$ cat src/rtl/bin_to_digits4.sv
// -----------------------------------------------------------------------------
// bin_to_digits4
//
// Converts a signed or unsigned binary operand into four display-digit codes
// for the 4-digit seven-segment scanner. Codes 0x0-0x9 are decimal digits and
// 0xA is the minus sign. The conversion runs as an iterative double-dabble
// (shift-add-3): one operand bit per clock.
//
// The digit outputs are only updated on the final edge of a conversion. The
// display therefore never shows intermediate BCD values.
//
// Ports
//   clk        in   1      system clock, rising edge
//   rst        in   1      asynchronous, active-high reset
//   start      in   1      conversion request, sampled only while idle
//   value      in   WIDTH  operand, captured on the edge that accepts start
//   is_signed  in   1      1: value is two's complement, 0: unsigned
//   busy       out  1      conversion in progress (state != IDLE)
//   done       out  1      one-cycle pulse: new l3..l0 / ovf are valid
//   ovf        out  1      last result did not fit in four digit positions
//   l3         out  4      leftmost digit code (sign position)
//   l2         out  4      digit code
//   l1         out  4      digit code
//   l0         out  4      rightmost digit code
//
// Handshake
//   A request is accepted on a rising edge where start=1 and busy=0. That
//   edge captures value and is_signed. busy stays high until the edge that
//   raises done, and start is ignored while busy is high; it is not queued.
//   done is high for exactly one cycle. A start presented during that cycle
//   is accepted, because the block is already idle.
//
// Parameters
//   WIDTH  operand width, legal range 4..16. The BCD scratch is five digits
//          wide, which is enough for 2^16-1.
// -----------------------------------------------------------------------------
module bin_to_digits4 #(
    parameter int WIDTH = 16
) (
    input  logic             clk,
    input  logic             rst,
    input  logic             start,
    input  logic [WIDTH-1:0] value,
    input  logic             is_signed,
    output logic             busy,
    output logic             done,
    output logic             ovf,
    output logic [3:0]       l3,
    output logic [3:0]       l2,
    output logic [3:0]       l1,
    output logic [3:0]       l0
);

    localparam int          BCD_DIGITS = 5;
    localparam int          BCD_W      = 4 * BCD_DIGITS;
    localparam logic [4:0]  LAST_BIT   = 5'(WIDTH - 1);
    localparam logic [3:0]  CODE_MINUS = 4'hA;

    typedef enum logic [1:0] {
        ST_IDLE   = 2'd0,
        ST_SHIFT  = 2'd1,
        ST_FORMAT = 2'd2
    } state_t;

    // The state register is named plainly so a checker can bind to it
    // hierarchically.
    state_t             state;
    logic               neg;
    logic [WIDTH-1:0]   mag;
    logic [BCD_W-1:0]   bcd;
    logic [4:0]         bit_cnt;

    // Combinational helpers
    logic               value_neg;
    logic [WIDTH-1:0]   value_mag;
    logic [BCD_W-1:0]   bcd_adj;
    logic               fits_pos;
    logic               fits_neg;

    // Add 3 to every BCD nibble that is 5 or more. After the following left
    // shift, such a nibble carries correctly into the next decimal digit.
    function automatic logic [BCD_W-1:0] add3_all(input logic [BCD_W-1:0] b);
        logic [BCD_W-1:0] r;
        r = b;
        for (int i = 0; i < BCD_DIGITS; i++) begin
            if (r[4*i +: 4] >= 4'd5) begin
                r[4*i +: 4] = r[4*i +: 4] + 4'd3;
            end
        end
        return r;
    endfunction

    // The magnitude is taken as WIDTH-bit unsigned. The most negative input
    // therefore negates to 2^(WIDTH-1), which is the correct magnitude.
    assign value_neg = is_signed & value[WIDTH-1];
    assign value_mag = value_neg ? (-value) : value;

    assign bcd_adj   = add3_all(bcd);

    // In FORMAT, all operand bits have been shifted into bcd. The range tests
    // therefore read the upper decimal digits directly.
    //   positive fits when the result is at most 9999 (digit 4 is zero)
    //   negative fits when the result is at most  999 (digits 4 and 3 are zero)
    assign fits_pos  = (bcd[19:16] == 4'd0);
    assign fits_neg  = (bcd[19:12] == 8'd0);

    assign busy      = (state != ST_IDLE);

    always_ff @(posedge clk or posedge rst) begin
        if (rst) begin
            state   <= ST_IDLE;
            neg     <= 1'b0;
            mag     <= '0;
            bcd     <= '0;
            bit_cnt <= '0;
            done    <= 1'b0;
            ovf     <= 1'b0;
            l3      <= 4'h0;
            l2      <= 4'h0;
            l1      <= 4'h0;
            l0      <= 4'h0;
        end else begin
            // done is a pulse. Only the FORMAT branch raises it.
            done <= 1'b0;

            case (state)
                ST_IDLE: begin
                    if (start) begin
                        neg     <= value_neg;
                        mag     <= value_mag;
                        bcd     <= '0;
                        bit_cnt <= '0;
                        state   <= ST_SHIFT;
                    end
                end

                ST_SHIFT: begin
                    // Shift {bcd, mag} left by one, using the adjusted BCD.
                    bcd     <= {bcd_adj[BCD_W-2:0], mag[WIDTH-1]};
                    mag     <= {mag[WIDTH-2:0], 1'b0};
                    bit_cnt <= bit_cnt + 5'd1;
                    if (bit_cnt == LAST_BIT) begin
                        state <= ST_FORMAT;
                    end
                end

                ST_FORMAT: begin
                    if (!neg && fits_pos) begin
                        l3  <= bcd[15:12];
                        l2  <= bcd[11:8];
                        l1  <= bcd[7:4];
                        l0  <= bcd[3:0];
                        ovf <= 1'b0;
                    end else if (neg && fits_neg) begin
                        l3  <= CODE_MINUS;
                        l2  <= bcd[11:8];
                        l1  <= bcd[7:4];
                        l0  <= bcd[3:0];
                        ovf <= 1'b0;
                    end else begin
                        // Out of range: show "----" and flag it.
                        l3  <= CODE_MINUS;
                        l2  <= CODE_MINUS;
                        l1  <= CODE_MINUS;
                        l0  <= CODE_MINUS;
                        ovf <= 1'b1;
                    end
                    done  <= 1'b1;
                    state <= ST_IDLE;
                end

                default: begin
                    state <= ST_IDLE;
                end
            endcase
        end
    end

endmodule

$ cat config.mk
export PLATFORM = asap7
export DESIGN_NAME = bin_to_digits4
export DESIGN_NICKNAME = d
export VERILOG_FILES = /design/src/rtl/bin_to_digits4.sv
export SDC_FILE = /design/constraint.sdc
export NUM_CORES = 1
export LEC_CHECK = 0
export BUFFER_PORTS_ARGS = -buffer_cell BUFx4_ASAP7_75t_R
export CORE_MARGIN = 2
export CORE_UTILIZATION = 25
export CORNER = BC
export DETAILED_ROUTE_END_ITERATION = 12
export PLACE_DENSITY_LB_ADDON = 0.3
export SLEW_MARGIN = 10
export SYNTH_ARGS = -nofsm -noshare
export SYNTH_HDL_FRONTEND = slang
export SYNTH_SLANG_ARGS = --single-unit
$ cat constraint.sdc
# times in ps, capacitances in fF
create_clock -name clk -period 220 [get_ports clk]
set_input_delay 11 -clock clk [delete_from_list [all_inputs] [get_ports clk]]
set_output_delay 11 -clock clk [all_outputs]
set_load 0.5 [all_outputs]
==> Flow_metrics.wiki, run 1 <==
{| class="wikitable"
! Metric !! Value
|-
| Antenna fix cells || 0
|-
| H-tree levels || 3
|-
| Pwr Density || 34000 nW/µm²
|-
| CTS tree || built
|-
| Hold Crit Class || input port to register
|-
| Share of the core filled with cells || 0.317
|-
| Internal cell power || 1370 µW
|-
| Max clock buf depth || 2
|-
| Final setup violation count || 0
|-
| Setup repair after global routing missed its margin || false
|-
| # port buffers || 38
|-
| Routability-driven placement congestion ratio || around 0.52
|-
| Number of different library cells in the post-synthesis netlist || 30
|-
| Number of cell rows || 52
|-
| Tmin final || ~200 ps
|-
| Sequential share of the synthesized area || 0.463
|-
| Fin nets || ~480
|-
| Vias per cell || just over 6
|-
| Post-DR wirelength/cell || approximately 1.8 µm
|-
| Total global routing track utilization || 0.0378
|-
| Warnings from Yosys || 1
|-
| Mean cell area of the mapped netlist || ~0.15 µm²
|-
| Number of top-level pins || 39
|-
| Vias in the first global route || around 3300
|-
| Top library cells by usage in the layout, fill and taps aside || DFFASRHQNx1_ASAP7_75t_R (62), TIEHIx1_ASAP7_75t_R (62), INVx1_ASAP7_75t_R (47), BUFx4_ASAP7_75t_R (47), AO21x1_ASAP7_75t_R (28)
|-
| Achievable clock frequency || a little under 5000 MHz
|-
| Switching part of the total power || 0.358
|-
| Worst reg2reg setup slack || 15 ps
|-
| Resized cells post-CTS || 0
|-
| Cell total after placement || 532
|-
| Die Ht || approximately 18 µm
|-
| Detailed-route via count || around 3500
|-
| Largest net degree at the start of global routing || just over 40
|-
| Number of cells produced by synthesis || approximately 350
|-
| Ranking of synthesized cells by area || DFFASRHQNx1_ASAP7_75t_R (46%), AO21x1_ASAP7_75t_R (4.8%), AND3x1_ASAP7_75t_R (4.3%), INVx1_ASAP7_75t_R (4.1%), NAND2x1_ASAP7_75t_R (4.0%)
|-
| Estimated wirelength of the detail-placed design || about 730 µm
|-
| Global-route wire length before repair || ~1700 µm
|-
| Max_cap viols || 0
|-
| Clock network power share || 0.183
|-
| Worst VDD drop || 0.00619 V
|-
| Final number of max-transition violations || 0
|-
| Part of the cycle the worst path needs || 0.930
|-
| CTS root buf || BUFx4_ASAP7_75t_R
|-
| GR Overflow Total || 0
|-
| Arrival time worst endpoint || 244 ps
|-
| Share of the synthesized area in the top cell type || 0.463
|-
| Area enclosed by the die boundary || between 300 and 400 µm²
|-
| Hold violation total from the final report || 0
|-
| Classification of the worst setup path || register to register
|-
| Maximum net fanout on the critical path || 18
|-
| P_leak || ~0.030 µW
|-
| Cell type with the highest aggregate area in the netlist || DFFASRHQNx1_ASAP7_75t_R
|-
| 1st-iter DRT viols || a little over 90
|-
| Starting density of the core || 0.255
|-
| Post-detailed-route DRC marker count || 0
|-
| Net switching power || around 760 µW
|-
| Part of the power in combinational logic || 0.423
|-
| Antenna viol nets, final || 0
|-
| Cts bufs inserted || 9
|-
| Number of clock sinks || between 60 and 70
|-
| Area of the mapped netlist || 50.7 µm²
|-
| Number of synthesized register bits || 62
|-
| Total Negative Setup Slacks || 0 ps
|-
| Placed cell areas || 59.4 µm²
|-
| Run status || completed
|-
| Required time worst endpoint || roughly 260 ps
|-
| Total detailed-routing wirelength || between 1000 and 1500 µm
|-
| Critical path startpoint category || register
|-
| Post-CTS Setup Inserts || 0
|-
| Remaining max-slew budget at the tightest pin || 0.623
|-
| Layout cell share with drive strength beyond 1 || 0.287
|-
| Filler instances || just under 900
|-
| Sequential group share of total power || 0.394
|-
| Die width || roughly 18 µm
|-
| Slew at the pin closest to its max-slew limit || ~120 ps
|-
| First-pass detailed-route iteration total || 4
|-
| Latest clock arrival within the worst-skew pair || between 40 and 50 ps
|-
| Number of standard cells in the layout, taps in and fillers out || 567
|-
| Sort of element at the end of the critical path || register
|-
| Post-Layout Inst Area || ~63 µm²
|-
| Clk slew on worst S/H paths || about 16 ps
|-
| P&R area growth vs syn || 24.0%
|-
| Core footprint || just under 200 µm²
|-
| Worst Clk Skew || ~2.4 ps
|}
-- cells by family after synthesis --
family,after synthesis,synth area share
xor+xnor,17,0.0549
compound gates,112,0.261
other cells,1,0.000862
flops,62,0.463
buf+inv,74,0.0787
simple gates,80,0.142
-- cell usage after synthesis, drive strengths merged --
library cell and number:
DFFASRHQN 62, INV 48, AO21 28, BUF 26, AND3 25, NAND2 23, OAI21 17, AO32 15
OA21 14, XNOR2 14, OA211 9, OAI22 9, AND2 8, OR3 8, AOI221 7, AO221 6
NOR2 6, OR4 6, AO22 3, AOI22 3, OR2 3, XOR2 3, AOI21 1, OR5 1
TIEHI 1
-- power groups by stage --
stage / registers, µW / logic, µW / clock network, µW
2_1_floorplan: 764 / 826 / 0
3_3_place_gp: 850 / 887 / 0
3_5_place_dp: 852 / 896 / 0
4_1_cts: 843 / 911 / 398
5_1_grt: 858 / 959 / 411
6_report: 842 / 904 / 391
-- worst max-delay path, stage by stage (launching register included) --
cell and delay [ps]:
DFFASRHQNx1_ASAP7_75t_R 44, INVx1_ASAP7_75t_R 23, BUFx6f_ASAP7_75t_R 25, NAND2x1_ASAP7_75t_R 56, AO221x1_ASAP7_75t_R 37, OAI21x1_ASAP7_75t_R 9
-- through the flow --
stage                     power (µW)  worst slack (ps)  hold slack (ps)
after global placement          1740              22.8             33.0
after CTS                       2150              16.9             1.92
after floorplan                 1590              47.2             12.9
after global routing            2230              5.85             1.38
final                           2140              15.3             3.81
after detailed placement        1750              20.3             32.9
-- layer usage --
layer  vias to the layer above  GRT usage  routed length, µm
M7                           -          0                  0
M6                           0          0                  0
M4                          12     0.0205                 90
M1                        1362          -                  -
M2                        2017     0.0911                450
M5                           0    0.00675                 11
M3                         137     0.0674                468
-- state kept, by name, indices dropped and copies added (netlist names) --
register	count
l0	4
l2	4
done	1
bcd	20
state	2
l1	4
ovf	1
bit_cnt	5
mag	16
l3	4
neg	1
-- final cells by class --
| class | instances | area, µm² | share of cell area |
|---|---|---|---|
| clock inverters | 1 | 0.0729 | 0.00116 |
| multi-input cells | 209 | 23.2 | 0.369 |
| repair buffers | 66 | 6.23 | 0.0990 |
| clock buffers | 15 | 2.04 | 0.0325 |
| well taps | 104 | 3.03 | 0.0482 |
| tie cells | 62 | 2.71 | 0.0431 |
| inverters | 48 | 2.11 | 0.0336 |
| flip-flops and latches | 62 | 23.5 | 0.374 |
-- path summary, 6_finish.rpt --
path | end | start | cells past startpoint
worst max-delay path | mag[1] | state[0] | 5
worst min-delay path | mag[15] | is_signed | 4
worst max register to register | mag[1] | state[0] | 5
worst min register to register | ovf | ovf | 1
max in group asynchronous | neg | rst | 5
min in group asynchronous | l3[2] | rst | 4
-- what timing repair did --
action | 4_1_cts | 5_1_grt
hold endpoints to repair | 31 | 0
hold buffers | 19 | 0
endpoints found under the setup margin | 0 | 0
Note: power is estimated with default switching activity, not from simulation.
==> run 2: changes to the inputs <==
- PLACE_DENSITY_LB_ADDON: 0.3 -> unset
==> run 2 against run 1 <==
Setup slack improved by 13 ps. Power fell by 0.13%. Via count barely moved. Worst hold slack got worse by 1.5 ps. Flip-flop and latch count did not move. Die area did not move. Critical path depth did not move. Register-to-register slack improved by 13 ps. Final cell count fell by 0.53%. Clock skew rose by 0.97 ps. First-iteration DRC count rose by 34%. Clock power barely moved. Critical path type unchanged. Highest routed layer unchanged.
==> Flow_metrics.wiki, run 2 (same netlist as run 1, synthesis figures left out) <==
{| class="wikitable"
! Metric !! Value
|-
| Placed cell areas || 59.3 µm² (-0.17%)
|-
| Layout cell share with drive strength beyond 1 || 0.280 (-0.00682)
|-
| Routability-driven placement congestion ratio || 0.517 (-0.67%)
|-
| Achievable clock frequency || 5210 MHz (+6.5%)
|-
| Antenna fix cells || 0 (unchanged)
|-
| Part of the cycle the worst path needs || 0.873 (-0.0570)
|-
| Clk slew on worst S/H paths || 16 ps (about the same)
|-
| Worst reg2reg setup slack || 28 ps (+13 ps)
|-
| M3 WL || 445 µm (-4.9%)
|-
| End of the worst register-to-register path || l2[0]
|-
| Classification of the worst setup path || register to register
|-
| CTS root buf || BUFx4_ASAP7_75t_R
|-
| Top library cells by usage in the layout, fill and taps aside || DFFASRHQNx1_ASAP7_75t_R (62), TIEHIx1_ASAP7_75t_R (62), INVx1_ASAP7_75t_R (48)
|-
| Largest registers || bcd: 20 flops, mag: 16 flops, bit_cnt: 5 flops
|-
| Antenna viol nets, final || 0 (unchanged)
|-
| Number of clock sinks || 62 (unchanged)
|-
| # port buffers || 38 (unchanged)
|-
| Cts bufs inserted || 9 (unchanged)
|-
| Max reg flops || 20 (unchanged)
|-
| Arrival time worst endpoint || 224 ps (-20 ps)
|-
| Max_cap viols || 0 (unchanged)
|-
| Clock network power share || 0.183 (about the same)
|-
| Critical path startpoint category || register
|-
| Required time worst endpoint || 252 ps (-7 ps)
|-
| Cell-by-cell trace of the critical path || INVx1 > NAND2x1 > BUFx3 > AO21x1 > OA211x2
|-
| 1st-iter DRT viols || 125 (+34%)
|-
| Setup repair after global routing missed its margin || false
|-
| Worst Setup Slack post-DPL || 31.5 ps (+11.2 ps)
|-
| P&R area growth vs syn || 23.2%
|-
| Share of the core filled with cells || 0.315 (-0.00198)
|-
| Net switching power || 764 µW (about the same)
|-
| WL M2 || 433 µm (-3.8%)
|-
| Run status || completed
|-
| Hold Crit Class || input port to register
|-
| Vias in the first global route || 3263 (-0.70%)
|-
| Area enclosed by the die boundary || 333 µm² (unchanged)
|-
| Post-CTS Setup Inserts || 0 (unchanged)
|-
| Worst Clk Skew || 3.38 ps (+0.968 ps)
|-
| Max stage delay cell, worst path || DFFASRHQNx1_ASAP7_75t_R
|-
| Fin nets || 475 (-0.63%)
|-
| Worst Setup SP || state[1]
|-
| Largest net degree at the start of global routing || 63 (+54%)
|-
| Switching part of the total power || 0.358 (+0.000480)
|-
| Tmin final || 192 ps (-12.5 ps)
|-
| M4 WL post-DR || 80 µm (-11%)
|-
| Number of cell rows || 52 (unchanged)
|-
| Resized cells post-CTS || 0 (unchanged)
|-
| Count of buffering cells on the critical path with inverters included || 2 (unchanged)
|-
| P_leak || 0.0294 µW (-1.3%)
|-
| Total global routing track utilization || 0.0359 (-0.00197)
|-
| Worst VDD drop || 0.00714 V (+15%)
|-
| Startpoint of the worst-slack reg-to-reg timing path || state[1]
|-
| Starting density of the core || 0.255 (unchanged)
|-
| Remaining max-slew budget at the tightest pin || 0.523 (-0.0995)
|-
| Destination of the critical timing path || l2[0]
|-
| Total detailed-routing wirelength || 971 µm (-4.8%)
|-
| Post-DR wirelength/cell || 1.72 µm (-4.3%)
|-
| Estimated wirelength of the detail-placed design || 715 µm (-2.3%)
|-
| Hold violation total from the final report || 0 (unchanged)
|-
| Maximum net fanout on the critical path || 11 (-7)
|-
| Pwr Density || 34100 nW/µm² (+0.50%)
|-
| Final number of max-transition violations || 0 (unchanged)
|-
| Die Ht || 18.2 µm (unchanged)
|-
| Slew at the pin closest to its max-slew limit || 152 ps (+31.8 ps)
|-
| Post-route worst setup slack || 27.9 ps (+12.5 ps)
|-
| Crit path depth || 5 (unchanged)
|-
| Filler instances || 908 (+1.7%)
|-
| Global-route wire length before repair || 1620 µm (-3.3%)
|-
| Max clock buf depth || 2 (unchanged)
|-
| Sequential group share of total power || 0.396 (+0.002)
|-
| H-tree levels || 3 (unchanged)
|-
| Delay contributed by the slowest stage of the critical path || 44 ps (-12 ps)
|-
| Logic depth of the worst register-to-register path || 5 (unchanged)
|-
| Total Negative Setup Slacks || 0 ps (unchanged)
|-
| Fin Hold WS || 2.26 ps (-1.55 ps)
|-
| Part of the power in combinational logic || 0.421 (-0.002)
|-
| Post-Layout Inst Area || 62.5 µm² (-0.63%)
|-
| Number of top-level pins || 39 (unchanged)
|-
| Die width || 18.2 µm (unchanged)
|-
| Latest clock arrival within the worst-skew pair || 46 ps (about the same)
|-
| Internal cell power || 1370 µW (-0.20%)
|-
| Register ranked first by flip-flop count || bcd
|-
| Final setup violation count || 0 (unchanged)
|-
| GR Overflow Total || 0 (unchanged)
|-
| Top routing layer in use || M5
|-
| Number of hold buffers added after cts || 13 (-6)
|-
| Vias per cell || 6.26 (+0.62%)
|-
| First-pass detailed-route iteration total || 4 (unchanged)
|-
| Detailed-route via count || 3531 (+0.085%)
|-
| Post-detailed-route DRC marker count || 0 (unchanged)
|-
| Family with the most delay on the worst path || compound AO/OA/AOI/OAI gates
|-
| CTS tree || built
|-
| Sort of element at the end of the critical path || register
|-
| Core footprint || 199 µm² (unchanged)
|}
[run 2: final cells by class]
class / count / area, µm² / area share
flip-flops and latches: 62 / 23.5 / 0.376
multi-input cells: 209 / 23.2 / 0.371
repair buffers: 63 / 5.85 / 0.0935
well taps: 104 / 3.03 / 0.0485
tie cells: 62 / 2.71 / 0.0434
inverters: 48 / 2.10 / 0.0336
clock buffers: 15 / 2.04 / 0.0327
clock inverters: 1 / 0.0729 / 0.00117
[run 2: worst min path at each step]
stage	start	cells after the start	endpoint
global route	value[11]	4	mag[11]
global placement	value[0]	2	mag[0]
CTS	value[9]	4	mag[9]
floorplan	value[0]	1	mag[0]
detailed placement	value[0]	2	mag[0]
finish	value[11]	4	mag[11]
[run 2: metrics by stage]
stage | instances | total power, µW
floorplan | 407 | 1590
global placement | 533 | 1730
detailed placement | 533 | 1740
CTS | 562 | 2140
global route | 564 | 2220
finish | 564 | 2130
[run 2: worst min-delay path, stage by stage]
cell	delay, ps
BUFx2_ASAP7_75t_R	10
BUFx4_ASAP7_75t_R	18
XOR2x1_ASAP7_75t_R	10
AOI221x1_ASAP7_75t_R	11
[run 2: power groups by stage]
| stage | clock network [µW] | logic (µW) | registers, µW |
|---|---|---|---|
| global route | 407 | 950 | 860 |
| finish | 391 | 898 | 845 |
| global placement | 0 | 878 | 851 |
| CTS | 394 | 900 | 845 |
| detailed placement | 0 | 887 | 854 |
| floorplan | 0 | 826 | 764 |
[run 2: metal layers]
metal	up-vias	GRT usage
M6	0	0
M4	19	0.0167
M1	1357	-
M3	171	0.0619
M7	-	0
M2	1984	0.0892
M5	0	0.00876
